[config.mk]
export PLATFORM = ihp-sg13g2
export DESIGN_NAME = stopwatch_ctrl_flat
export DESIGN_NICKNAME = d
export VERILOG_FILES = /design/src/rtl/stopwatch_ctrl_if.sv /design/src/rtl/stopwatch_ctrl.sv /design/src/flat_wrapper.sv
export SDC_FILE = /design/constraint.sdc
export NUM_CORES = 1
export LEC_CHECK = 0
export ABC_AREA = 1
export BUFFER_PORTS_ARGS = -buffer_cell sg13g2_buf_2
export CORE_AREA = 35 35 98 101
export DETAILED_ROUTE_END_ITERATION = 12
export DIE_AREA = 0 0 133 136
export REMOVE_ABC_BUFFERS = 1
export SYNTH_ARGS = -nofsm -noshare
export SYNTH_HDL_FRONTEND = slang
export SYNTH_SLANG_ARGS = --single-unit
[constraint.sdc]
create_clock -name clk_100mhz -period 0.8 [get_ports clk_100mhz]
set_clock_uncertainty 0.15 [all_clocks]
set_input_delay 0.2 -clock clk_100mhz [delete_from_list [all_inputs] [get_ports clk_100mhz]]
set_output_delay 0.2 -clock clk_100mhz [all_outputs]
set_load 0.01 [all_outputs]
[src/rtl/stopwatch_ctrl_if.sv]
// Signal bundle between the stopwatch controller and its tick sources, inputs and MM:SS datapath.
// master drives ticks, levels and at-max flags; slave is the controller that returns strobes and status.
interface stopwatch_ctrl_if;
   logic clk_1hz;
   logic clk_2hz;
   logic button_pause;
   logic switch_adj;
   logic switch_sel;
   logic sec_at_max;
   logic min_at_max;
   logic sec_inc;
   logic min_inc;
   logic rollover;
   logic clr;
   logic running;
   logic is_adj;
   logic is_sel_sec;

   modport master (
      output clk_1hz, clk_2hz, button_pause, switch_adj, switch_sel, sec_at_max, min_at_max,
      input  sec_inc, min_inc, rollover, clr, running, is_adj, is_sel_sec
   );

   modport slave (
      input  clk_1hz, clk_2hz, button_pause, switch_adj, switch_sel, sec_at_max, min_at_max,
      output sec_inc, min_inc, rollover, clr, running, is_adj, is_sel_sec
   );
endinterface

[src/rtl/stopwatch_ctrl.sv]
// Stopwatch mode FSM (PAUSED/RUN/ADJ) producing registered increment strobes for the MM:SS datapath.
// Define STOPWATCH_CTRL_LONGPRESS_CLR_EN to build hold-to-clear (pause held for HOLD_SEC clk_1hz ticks).
module stopwatch_ctrl (
   input logic             clk_100mhz,
   input logic             rst,
   stopwatch_ctrl_if.slave sw
);

`ifdef STOPWATCH_CTRL_LONGPRESS_CLR_EN
   parameter int HOLD_SEC = 2;
`endif

   typedef enum logic [1:0] {PAUSED, RUN, ADJ} state_t;

   state_t state;
   state_t next_state;
   logic   pause_q;
   logic   pause_rise;
   logic   hold_hit;
   logic   sec_inc_d;
   logic   min_inc_d;
   logic   rollover_d;
   logic   sec_inc_q;
   logic   min_inc_q;
   logic   rollover_q;
   logic   clr_q;
   logic   running_q;
   logic   is_adj_q;
   logic   is_sel_sec_q;

   assign pause_rise = sw.button_pause & ~pause_q;

`ifdef STOPWATCH_CTRL_LONGPRESS_CLR_EN
   localparam int HW = $clog2(HOLD_SEC + 1);

   logic [HW-1:0] hold_cnt;

   // The counter saturates at HOLD_SEC so a single press can only fire clr once.
   assign hold_hit = sw.button_pause && (state != ADJ) && sw.clk_1hz &&
                     (hold_cnt == HW'(HOLD_SEC - 1));

   always_ff @(posedge clk_100mhz or posedge rst) begin
      if (rst) begin
         hold_cnt <= '0;
         clr_q    <= 1'b0;
      end else begin
         clr_q <= hold_hit;
         if (!sw.button_pause || state == ADJ) begin
            hold_cnt <= '0;
         end else if (sw.clk_1hz && hold_cnt != HW'(HOLD_SEC)) begin
            hold_cnt <= hold_cnt + HW'(1);
         end
      end
   end
`else
   assign hold_hit = 1'b0;
   assign clr_q    = 1'b0;
`endif

   always_comb begin
      next_state = state;
      if (sw.switch_adj) begin
         next_state = ADJ;
      end else if (state == ADJ) begin
         next_state = PAUSED;
      end else if (hold_hit) begin
         next_state = PAUSED;
      end else if (pause_rise) begin
         next_state = (state == PAUSED) ? RUN : PAUSED;
      end
   end

   // Strobes follow the current state, so a tick on a transition cycle belongs to the old mode.
   always_comb begin
      sec_inc_d  = 1'b0;
      min_inc_d  = 1'b0;
      rollover_d = 1'b0;
      case (state)
         RUN: begin
            if (sw.clk_1hz) begin
               sec_inc_d  = 1'b1;
               min_inc_d  = sw.sec_at_max;
               rollover_d = sw.sec_at_max & sw.min_at_max;
            end
         end
         ADJ: begin
            if (sw.clk_2hz) begin
               sec_inc_d = sw.switch_sel;
               min_inc_d = ~sw.switch_sel;
            end
         end
         default: begin
         end
      endcase
      if (hold_hit) begin
         sec_inc_d  = 1'b0;
         min_inc_d  = 1'b0;
         rollover_d = 1'b0;
      end
   end

   always_ff @(posedge clk_100mhz or posedge rst) begin
      if (rst) begin
         state        <= PAUSED;
         pause_q      <= 1'b0;
         sec_inc_q    <= 1'b0;
         min_inc_q    <= 1'b0;
         rollover_q   <= 1'b0;
         running_q    <= 1'b0;
         is_adj_q     <= 1'b0;
         is_sel_sec_q <= 1'b0;
      end else begin
         state        <= next_state;
         pause_q      <= sw.button_pause;
         sec_inc_q    <= sec_inc_d;
         min_inc_q    <= min_inc_d;
         rollover_q   <= rollover_d;
         running_q    <= (next_state == RUN);
         is_adj_q     <= (next_state == ADJ);
         is_sel_sec_q <= sw.switch_sel;
      end
   end

   assign sw.sec_inc    = sec_inc_q;
   assign sw.min_inc    = min_inc_q;
   assign sw.rollover   = rollover_q;
   assign sw.clr        = clr_q;
   assign sw.running    = running_q;
   assign sw.is_adj     = is_adj_q;
   assign sw.is_sel_sec = is_sel_sec_q;

endmodule
[src/flat_wrapper.sv]
// flat-port wrapper written by rule: the top's interface ports become plain ports
module stopwatch_ctrl_flat 
  (clk_100mhz, rst, sw_clk_1hz, sw_clk_2hz, sw_button_pause, sw_switch_adj, sw_switch_sel, sw_sec_at_max, sw_min_at_max, sw_sec_inc, sw_min_inc, sw_rollover, sw_clr, sw_running, sw_is_adj, sw_is_sel_sec);
  stopwatch_ctrl_if sw_i ();
  input logic clk_100mhz;
  input logic rst;
  input wire logic [$bits(sw_i.clk_1hz)-1:0] sw_clk_1hz;
  input wire logic [$bits(sw_i.clk_2hz)-1:0] sw_clk_2hz;
  input wire logic [$bits(sw_i.button_pause)-1:0] sw_button_pause;
  input wire logic [$bits(sw_i.switch_adj)-1:0] sw_switch_adj;
  input wire logic [$bits(sw_i.switch_sel)-1:0] sw_switch_sel;
  input wire logic [$bits(sw_i.sec_at_max)-1:0] sw_sec_at_max;
  input wire logic [$bits(sw_i.min_at_max)-1:0] sw_min_at_max;
  output wire logic [$bits(sw_i.sec_inc)-1:0] sw_sec_inc;
  output wire logic [$bits(sw_i.min_inc)-1:0] sw_min_inc;
  output wire logic [$bits(sw_i.rollover)-1:0] sw_rollover;
  output wire logic [$bits(sw_i.clr)-1:0] sw_clr;
  output wire logic [$bits(sw_i.running)-1:0] sw_running;
  output wire logic [$bits(sw_i.is_adj)-1:0] sw_is_adj;
  output wire logic [$bits(sw_i.is_sel_sec)-1:0] sw_is_sel_sec;
  assign sw_i.clk_1hz = sw_clk_1hz;
  assign sw_i.clk_2hz = sw_clk_2hz;
  assign sw_i.button_pause = sw_button_pause;
  assign sw_i.switch_adj = sw_switch_adj;
  assign sw_i.switch_sel = sw_switch_sel;
  assign sw_i.sec_at_max = sw_sec_at_max;
  assign sw_i.min_at_max = sw_min_at_max;
  assign sw_sec_inc = sw_i.sec_inc;
  assign sw_min_inc = sw_i.min_inc;
  assign sw_rollover = sw_i.rollover;
  assign sw_clr = sw_i.clr;
  assign sw_running = sw_i.running;
  assign sw_is_adj = sw_i.is_adj;
  assign sw_is_sel_sec = sw_i.is_sel_sec;
  stopwatch_ctrl u_core (.clk_100mhz(clk_100mhz), .rst(rst), .sw(sw_i));
endmodule
======== Word level (Yosys, flattened, before mapping) ========
Index checks and enable logic that the tools add are counted.
word-level totals
  flip-flop bits (word level) ............. 9
  RAM bits ................................ 0
  bits of input ports ..................... 9
  word-level logic and storage cells ...... 29
  memories ................................ 0
  bits in latches ......................... 0
  bits in read-only memories .............. 0
  output and inout bits ................... 7
operators by class
  divide/modulo/power cells ............... 0
  muxes and demuxes ....................... 12
  reduce and logical (&&, ||, !) cells .... 1
  $lt $le $gt $ge ......................... 0
  add/subtract/negate cells ............... 0
  multipliers ............................. 0
  shift-type cells ........................ 0
  bitwise logic cells ..................... 4
  equal/unequal tests ..................... 4
operators with widths
  cell                                                             count
  1-bit two-way mux                                                7
  2-bit two-way mux                                                3
  2-bit by 1-bit == test with 1-bit output, second input constant  2
  2-bit == test, second input constant                             2
  1-bit case mux with 2 select lines                               2
  1-bit AND                                                        2
  2-bit logical NOT                                                1
  1-bit inverter                                                   2

======== Longest topological paths before layout ========
Gate-level depths: netlist of run 1.
  depth after elaboration ................. 6
  gate-level depth with buffers ........... 5
  depth with buffers taken out ............ 5

======== Least setup slack after synthesis of run 1 ========
OpenSTA, ideal clock, no wires.
  path type ............................... reg2reg
  start point ............................. register u_core.state[0]
  end point ............................... register u_core.running_q (netlist: u_core.sw.running)
  setup time .............................. 0.118 ns
  clock period less this slack ............ 0.696 ns
  path slack .............................. 0.104 ns
  data required time ...................... 0.532 ns
  arrival ................................. 0.428 ns
  cell stages (with the launch flop) ...... 5
  buffers on the path ..................... 0
  cells stage by stage .................... dfrbpq_1 > inv_4 > a21oi_1 > nor2_2 > nor2_2
between the ends
  word-level cells in the longest chain between the ends .. 6
  elaborated cells between the ends (all ways) .. 7
  those cells by class .................... eq/ne (2); mux (4); reduce/logical (1)
ends and longest elaborated chain
  element                                       RTL line               source
  start, declared                               stopwatch_ctrl.sv:15   state_t state;
  start signal, assigned                        stopwatch_ctrl.sv:113  state <= next_state;
  2-bit logical NOT                             stopwatch_ctrl.sv:69   next_state = (state == PAUSED) ? RUN : PAUSED;
  1-bit two-way mux                             stopwatch_ctrl.sv:69
  2-bit two-way mux                             stopwatch_ctrl.sv:68   end else if (pause_rise) begin
  2-bit two-way mux (*)                         stopwatch_ctrl.sv:64   end else if (state == ADJ) begin
  2-bit two-way mux (*)                         stopwatch_ctrl.sv:62   if (sw.switch_adj) begin
  2-bit by 1-bit == test with 1-bit output (*)  stopwatch_ctrl.sv:118  running_q <= (next_state == RUN);
  end signal, assigned                          stopwatch_ctrl.sv:118
  end, declared                                 stopwatch_ctrl.sv:27   logic running_q;
Every way passes the cells marked *; elsewhere a longest branch is shown, timed or not.

======== Final worst setup path of run 1 ========
  start point ............................. register u_core.min_inc_q (netlist: u_core.sw.min_inc)
  end point ............................... output sw_min_inc
RTL lines
  element                 RTL line               source
  start, declared         stopwatch_ctrl.sv:24   logic min_inc_q;
  start signal, assigned  stopwatch_ctrl.sv:116  min_inc_q <= min_inc_d;
  end, declared           flat_wrapper.sv:15     output wire logic [$bits(sw_i.min_inc)-1:0] sw_min_inc;
No word-level cell between the ends.

==> results of run 1 <==
-- logic make-up (layout without fill, tap and decap cells) --
kind of cell / count (synthesis) / after routing / share of synthesized area
AO/OA/AOI/OAI: 3 / 3 / 0.04155
AND/OR/NAND/NOR: 12 / 12 / 0.1884
other: 1 / 1 / 0.01108
buffers and inverters: 7 / 28 / 0.08587
flip-flops: 9 / 9 / 0.6731
-- metrics by stage --
stage | utilization | setup TNS (ps) | hold slack [ps] | cell area (um^2) | power [mW]
after floorplan | - | 0 | 82.23 | 647.7 | 0.6655
after global placement | 0.2099 | 0 | 156.8 | 798.3 | 0.7024
after detailed placement | 0.2099 | 0 | 158.4 | 798.3 | 0.7038
after CTS | 0.2314 | 0 | 24.63 | 880.0 | 0.8804
after global routing | 0.2319 | -42.03 | 17.99 | 881.8 | 0.9107
final | 0.2319 | 0 | 29.96 | 881.8 | 0.8707
-- per-layer routing --
metal | routed length, um | track usage
Metal5 | 0 | 0
Metal4 | 0 | 0
Metal3 | 652 | 0.02189
Metal2 | 844 | 0.02688
-- cell usage in the layout, fill, tap and decap left out, types with 2 or more instances in the layout --
master / count
o21ai_1: 2
nand3_1: 3
dlygate4sd3_1: 3
nand2_2: 3
inv_1: 4
inv_4: 3
nor2_2: 4
dfrbpq_1: 8
buf_2: 17
-- sequential cells by signal, indices dropped and copies added, names as in the netlist --
signal                cells
u_core.pause_q            1
u_core.state              2
u_core.sw.is_adj          1
u_core.sw.is_sel_sec      1
u_core.sw.min_inc         1
u_core.sw.rollover        1
u_core.sw.running         1
u_core.sw.sec_inc         1
-- power by group --
part	internal (mW)	total, mW	switching [mW]
sequential	0.623	0.630	0.00718
clock	0.0780	0.168	0.0895
combinational	0.0393	0.0731	0.0338
total	0.740	0.871	0.130
-- repair_timing --
action                                 CTS  global route
setup endpoints to repair                0             7
hold buffers                             3             0
gates resized for setup                  0             1
endpoints found under the hold margin    3             0
-- final cells by class --
cell class | instances | share of cell area
clock buffers | 3 | 0.03086
flip-flops and latches | 9 | 0.5021
clock inverters | 1 | 0.006173
repair buffers | 18 | 0.2263
tie cells | 1 | 0.008230
multi-input cells | 15 | 0.1708
inverters | 6 | 0.05556
-- how the worst min path moves through the flow --
stage,from,endpoint,slack (ps),cells past startpoint
after floorplan,sw_button_pause,u_core.pause_q,80,0
after global placement,sw_switch_sel,u_core.sw.is_sel_sec,160,1
after detailed placement,sw_switch_sel,u_core.sw.is_sel_sec,160,1
after CTS,sw_switch_adj,u_core.state[0],20,2
after global routing,sw_switch_adj,u_core.state[0],20,2
final,sw_switch_adj,u_core.state[0],30,2
==> results.ini, run 1 <==
[floorplanning]
die_w_um=133
die-area_um2=18090
start_util=0.1722
fp-row-count=16
io-pin-count=16
die_y_um=136
taps=0
coreArea_um2=3803

[timing]
setup_violations=0
slew_headroom=0.9513
post-route-min-period_ps=769.7
max_clock_freq_ghz=1.299
worst_slack_ps=30.25
finalCritPeriodShare=0.9622
tightest_slew_ps=122.1
drv_fanout=0
rsz0062_at_grt=yes
finalHoldViolCount=0
drv_slew=0

[cts]
clk_latency_ps=150
postCtsSetupBuffers=0
htreeDepth=1
cts_inserted_buffers=3
clk_pin_slew_ps=50
clock-sinks=9
clockRootBuffer=buf_2
cts_tree=done
cts.path.max_buffers=2

[place]
place_ws_ps=36.47
dp.cells=46
io_buffers=14
place_congestion=0.4780
dp_hpwl_um=1256

[setup_path]
worstPathArrival_ps=420
required_ps=450
critPathCapture=sw_min_inc
r2r_setup_slack_ps=70
crit_slowest_cell=dfrbpq_1
r2r_end=u_core.sw.min_inc
crit_type=reg -> out
cp_top_family=flip-flops
end_kind=primary output
crit_fanout=1
crit_start=u_core.sw.min_inc
path_cells=buf_2
critPathLaunchType=register
path_depth=1
rr_worst_depth=2
path_buf_inv=1
slowest_delay_ps=190
r2r_start=u_core.state[1]

[logic_synthesis]
syn-cell-area_um2=655.0
yosysTopAreaCellShare=0.6731
yosysMostFrequentCell=dfrbpq_1
synth.top_cells.by_count=dfrbpq_1 (9), nor2_2 (4)
synth.distinct_cells=12
ys_warn_count=1
syn_avg_cell_area_um2=20.47
synth-seq-area-share=0.6731
yosys.area.top_type=dfrbpq_1
synth_cells=32
ys_dominant_reg_cell=dfrbpq_1
ys_seq_elements=9
synthTopCellsByArea=dfrbpq_1 (67%), nor2_2 (6.6%), inv_4 (5.0%)

[detailed_routing]
vias=248
drt_iter0_drc=3
drtPass1Iterations=2
drc=0
postRouteAntennaNets=0
wire_per_inst_um=28.23
wl_um=1496
avgViaCountPerCell=4.679

[global_route]
grt_pass1_wl_um=2102
grt_overflow=0
grt_max_degree=9
antenna_found_initial=0
grt_use_total=0.01207
grt_pass1_vias=273

[layout]
areaGrowthSynthToFinish_pct=34.63
regArea_um2=442.7
layout.nets=63
multi_input_area_um2=150.6
stdcell_count=53
drive_gt1_frac=0.5472
antennaDiodeCount=0
nFillCells=279

[run]
maxCapViolations=0

[power]
power.leakage_nw=184.7
peakVddDrop_uv=3565
power_per_cell_area_nw_per_um2=987.4

[status]
status=finished clean

[hold_path]
hold_path.class=in -> reg

(Power assumes the default switching activity.)
==> run 2, diff against run 1 <==
- SETUP_SLACK_MARGIN: not set -> 0.5
- clock period: 0.8 -> 1 ns (I/O delays scaled with it)
==> run 2 against run 1 <==
Against the previous run: sequential power is 20% lower; clock-buffer cell count stayed put; die area stayed put; critical endpoint is now sw_running; clock power is 17% lower; total power is 18% lower; combinational power is 11% lower; non-clock buffer count is 2 lower; via count is 7.7% lower; global-route usage is 0.11 points lower; final cell count is 3.8% lower; flip-flop and latch count stayed put.
==> results.ini, run 2 (synthesized netlist as in run 1, its figures left out) <==
[layout]
final_common_cell=buf_2
areaGrowthSynthToFinish_pct=39.61
largest_reg_flops=2  ; unchanged
final_core_util=0.2405  ; +0.008588
antennaDiodeCount=0  ; unchanged
layout.nets=61  ; -3.2%
layout_common_cells=buf_2 (16), dfrbpq_1 (6), nor2_2 (4)
largest-register=u_core.state
drive_gt1_frac=0.6275  ; +0.08028
nFillCells=277  ; -0.72%

[setup_path]
worstPathArrival_ps=420  ; about the same
crit_type=reg -> out
critPathLaunchType=register
path_buf_inv=1  ; unchanged
cp_top_family=flip-flops
end_kind=primary output
r2r_end=u_core.sw.running
crit_fanout=1  ; unchanged
r2r_start=u_core.state[0]
required_ps=600  ; +150 ps
rr_worst_depth=4  ; +2
path_cells=buf_2
slowest_delay_ps=180  ; about the same
crit_slowest_cell=dfrbpq_1
r2r_setup_slack_ps=280  ; +210 ps

[power]
power.leakage_nw=184.1  ; -0.33%
power_per_cell_area_nw_per_um2=776.1  ; -21%
peakVddDrop_uv=1972  ; -45%

[detailed_routing]
drt_iter0_drc=10  ; +7
postRouteAntennaNets=0  ; unchanged
metal4_length_um=5  ; +5 um
drtPass1Iterations=2  ; unchanged
drc=0  ; unchanged
vias=229  ; -7.7%
wl_um=1454  ; -2.8%
avgViaCountPerCell=4.490  ; -4.0%
wl_metal3_um=621  ; -4.8%
wl_metal2_um=826  ; -2.1%
wire_per_inst_um=28.51  ; +1.0%

[floorplanning]
fp-row-count=16  ; unchanged
coreArea_um2=3803  ; unchanged
die-area_um2=18090  ; unchanged
die_w_um=133  ; unchanged
taps=0  ; unchanged
io-pin-count=16  ; unchanged
start_util=0.1722  ; unchanged
die_y_um=136  ; unchanged

[global_route]
grt_overflow=0  ; unchanged
grt_pass1_vias=225  ; -18%
grt_use_total=0.01096  ; -0.001107
antenna_found_initial=0  ; unchanged
grt_max_degree=9  ; unchanged
grt_pass1_wl_um=1821  ; -13%

[timing]
finalCritPeriodShare=0.8172
drv_fanout=0  ; unchanged
tightest_slew_ps=119.8  ; -2.223 ps
drv_slew=0  ; unchanged
slew_headroom=0.9522  ; about the same
finalSetupTns_ps=0  ; unchanged
setup_violations=0  ; unchanged
max_clock_freq_ghz=1.224
rsz0062_at_grt=yes
finalHoldViolCount=0  ; unchanged
worst_slack_ps=182.8  ; +152.5 ps
post-route-min-period_ps=817.2

[hold_path]
hold_path.class=in -> reg
min_to=u_core.sw.is_sel_sec
hp-start=sw_switch_sel
hold_depth=1  ; -1

[place]
io_buffers=14  ; unchanged
dp_hpwl_um=1242  ; -1.1%
place_congestion=0.4777  ; about the same
place_ws_ps=176.0  ; +139.5 ps

[cts]
clk_pin_slew_ps=50  ; about the same
cts_inserted_buffers=3  ; unchanged
clk_latency_ps=160  ; about the same
htreeDepth=1  ; unchanged
clock-sinks=9  ; unchanged
clockRootBuffer=buf_2
cts.path.max_buffers=2  ; unchanged
cts_tree=done

[run]
maxCapViolations=0  ; unchanged

[status]
status=finished clean

[run 2: cell count changes in the layout (fill, tap and decap cells not counted), sizes merged]
cell,change
dlygate4sd3,-3
buf,+1
[run 2: where the power goes]
part           internal [mW]  total (mW)  switching [mW]
Sequential             0.500       0.505         0.00549
Combinational         0.0365      0.0652          0.0287
Clock                 0.0625       0.139          0.0763
Total                  0.599       0.710           0.111
[run 2: per-layer routing]
metal	up-vias	global-route usage	part of all wire
Metal1	143	-	-
Metal5	-	0	0
Metal4	0	0	0.0034
Metal3	2	0.01739	0.43
Metal2	84	0.02764	0.57
[run 2: worst max-delay path by stage]
stage | depth (start not counted) | slack, ps | endpoint | startpoint
4_1_cts | 1 | 170 | sw_is_adj | u_core.sw.is_adj
6_report | 1 | 180 | sw_running | u_core.sw.running
3_3_place_gp | 5 | 190 | u_core.sw.running | sw_button_pause
3_5_place_dp | 5 | 180 | u_core.sw.running | sw_button_pause
2_1_floorplan | 1 | 290 | u_core.pause_q | rst
5_1_grt | 1 | 150 | sw_is_adj | u_core.sw.is_adj
[run 2: cell type report]
class,instances,area [um^2],area share
flip-flops and latches,9,446.3,0.4881
repair buffers,16,215.9,0.2361
multi-input cells,15,150.6,0.1647
inverters,6,61.69,0.06746
clock buffers,3,27.22,0.02976
tie cells,1,7.258,0.007937
clock inverters,1,5.443,0.005952
[run 2: timing repair]
item / CTS / global route
endpoints found under the setup margin: 20 / 20
hold buffers: 0 / 0
setup buffers: 0 / 1
pin swaps: 1 / 1
gates resized for setup: 11 / 0
[run 2: metrics by stage]
stage | hold slack, ps | cell area, um^2 | std cells | power, mW
2_1_floorplan | 132.2 | 647.7 | 31 | 0.5324
3_3_place_gp | 186.9 | 783.8 | 46 | 0.5582
3_5_place_dp | 194.8 | 783.8 | 46 | 0.5596
4_1_cts | 34.01 | 907.2 | 50 | 0.7161
5_1_grt | 25.54 | 914.5 | 51 | 0.7325
6_report | 39.03 | 914.5 | 51 | 0.7097
==> run 3, diff against run 2 <==
- clock period: 1 -> 0.8 ns (I/O delays scaled with it)
==> run 3 against run 2 <==
Against the previous run: the flow now finishes with violations (hold timing); clock-buffer cell count stayed put; setup slack got worse by 150 ps; final cell count is 2.0% higher; sequential power increased by 25%; hold slack got worse by 56 ps; critical path depth is the same; via count increased by 11%; register-to-register slack got worse by 200 ps; utilization increased by 3.1 points.
==> results.ini, run 3 (synthesized netlist as in run 1, its figures left out) <==
[floorplanning]
start_util=0.1722  ; unchanged
taps=0  ; unchanged
die_w_um=133  ; unchanged
fp-row-count=16  ; unchanged
io-pin-count=16  ; unchanged
coreArea_um2=3803  ; unchanged
die_y_um=136  ; unchanged
die-area_um2=18090  ; unchanged

[timing]
finalHoldViolCount=3  ; +3
setup_violations=0  ; unchanged
holdWs_ps=-16.94  ; -55.97 ps
max_clock_freq_ghz=1.297
tightest_slew_ps=119.7  ; -0.09561 ps
drv_fanout=0  ; unchanged
post-route-min-period_ps=770.8
finalCritPeriodShare=0.9635
slew_headroom=0.9522  ; about the same
drv_slew=0  ; unchanged
finalSetupTns_ps=0  ; unchanged
rsz0062_at_grt=yes

[detailed_routing]
avgViaCountPerCell=4.885  ; +8.8%
drc=0  ; unchanged
drtPass1Iterations=2  ; unchanged
postRouteAntennaNets=0  ; unchanged
wire_per_inst_um=29.17  ; +2.3%
drt_iter0_drc=3  ; -7
wl_um=1517  ; +4.3%
vias=254  ; +11%

[status]
status=finished with violations
violations=hold timing

[global_route]
grt_max_degree=9  ; unchanged
grt_pass1_wl_um=2138  ; +17%
grt_pass1_vias=268  ; +19%
grt_use_total=0.01234  ; +0.001384
antenna_found_initial=0  ; unchanged
grt_overflow=0  ; unchanged

[setup_path]
end_kind=primary output
crit_fanout=1  ; unchanged
path_depth=1  ; unchanged
rr_worst_depth=3  ; -1
worstPathArrival_ps=420  ; about the same
path_buf_inv=1  ; unchanged
crit_type=reg -> out
r2r_setup_slack_ps=80  ; -200 ps
crit_slowest_cell=dfrbpq_1
critPathLaunchType=register
slowest_delay_ps=190  ; about the same
cp_top_family=flip-flops
required_ps=450  ; -150 ps
path_cells=buf_2

[hold_path]
hold_depth=1  ; unchanged
hold_path.class=in -> reg

[place]
placed_cell_area_um2=798.3  ; +1.9%
dp_hpwl_um=1256  ; +1.2%
dp.cells=46  ; unchanged
io_buffers=14  ; unchanged
place_congestion=0.4780  ; about the same

[layout]
layout.nets=62  ; +1.6%
stdcell_area_um2=1031  ; +13%
largest-register=u_core.state
final_common_cell=buf_2
layout_common_cells=buf_2 (13), dfrbpq_1 (6), buf_16 (5), nor2_2 (4)
final_core_util=0.2710  ; +0.03053
largest_reg_flops=2  ; unchanged
areaGrowthSynthToFinish_pct=57.34
antennaDiodeCount=0  ; unchanged
drive_gt1_frac=0.6154  ; -0.01207
stdcell_count=52  ; +2.0%

[power]
power.leakage_nw=181.1  ; -1.6%
power_per_cell_area_nw_per_um2=879.4  ; +13%
peakVddDrop_uv=3424  ; +74%

[cts]
clockRootBuffer=buf_2
htreeDepth=1  ; unchanged
cts_tree=done
clock-sinks=9  ; unchanged
cts_inserted_buffers=3  ; unchanged
clk_pin_slew_ps=50  ; about the same
cts.path.max_buffers=2  ; unchanged
clk_latency_ps=150  ; about the same

[run]
maxCapViolations=0  ; unchanged

[run 3: changes by cell type in the layout (fill, tap and decap cells not counted)]
cell	previous run	this run
buf_16	2	5
buf_2	16	13
buf_1	1	2
[run 3: path summary, 6_finish.rpt]
check                             startpoint                   end
setup / recovery           u_core.sw.min_inc            sw_min_inc
hold / removal                 sw_switch_sel  u_core.sw.is_sel_sec
setup reg to reg             u_core.state[0]     u_core.sw.min_inc
hold reg to reg              u_core.state[0]    u_core.sw.rollover
max in group asynchronous                rst     u_core.sw.sec_inc
min in group asynchronous                rst      u_core.sw.is_adj
[run 3: stage by stage]
| stage | worst slack, ps | total power [mW] | hold slack, ps |
|---|---|---|---|
| 2_1_floorplan | 103.8 | 0.6655 | 82.23 |
| 3_3_place_gp | 47.50 | 0.7024 | 156.8 |
| 3_5_place_dp | 36.47 | 0.7038 | 158.4 |
| 4_1_cts | 9.395 | 0.9116 | -21.22 |
| 5_1_grt | -16.98 | 0.9463 | -38.19 |
| 6_report | 29.21 | 0.9063 | -16.94 |
[run 3: where the power goes]
part	total, mW	internal [mW]	switching [mW]
Sequential	0.632	0.625	0.00709
Combinational	0.106	0.0698	0.0362
Clock	0.168	0.0780	0.0898
[run 3: layer usage]
| layer | track usage | up-vias | wire length, um |
|---|---|---|---|
| Metal1 | - | 145 | - |
| Metal2 | 0.02662 | 109 | 811 |
| Metal4 | 0 | 0 | 0 |
| Metal3 | 0.02306 | 0 | 706 |
| Metal5 | 0 | - | 0 |
[run 3: cell type report]
| cell class | instances | area, um^2 |
|---|---|---|
| fillers | 266 | 2772 |
| flip-flops and latches | 9 | 446.3 |
| repair buffers | 17 | 332.0 |
| multi-input cells | 15 | 150.6 |
| inverters | 6 | 61.69 |
| clock buffers | 3 | 27.22 |
| tie cells | 1 | 7.258 |
| clock inverters | 1 | 5.443 |
[run 3: repair_timing]
action	4_1_cts	5_1_grt
setup buffers	0	2
gates resized for setup	12	3
endpoints found under the setup margin	24	24
endpoints found under the hold margin	4	3
pin swaps	0	1
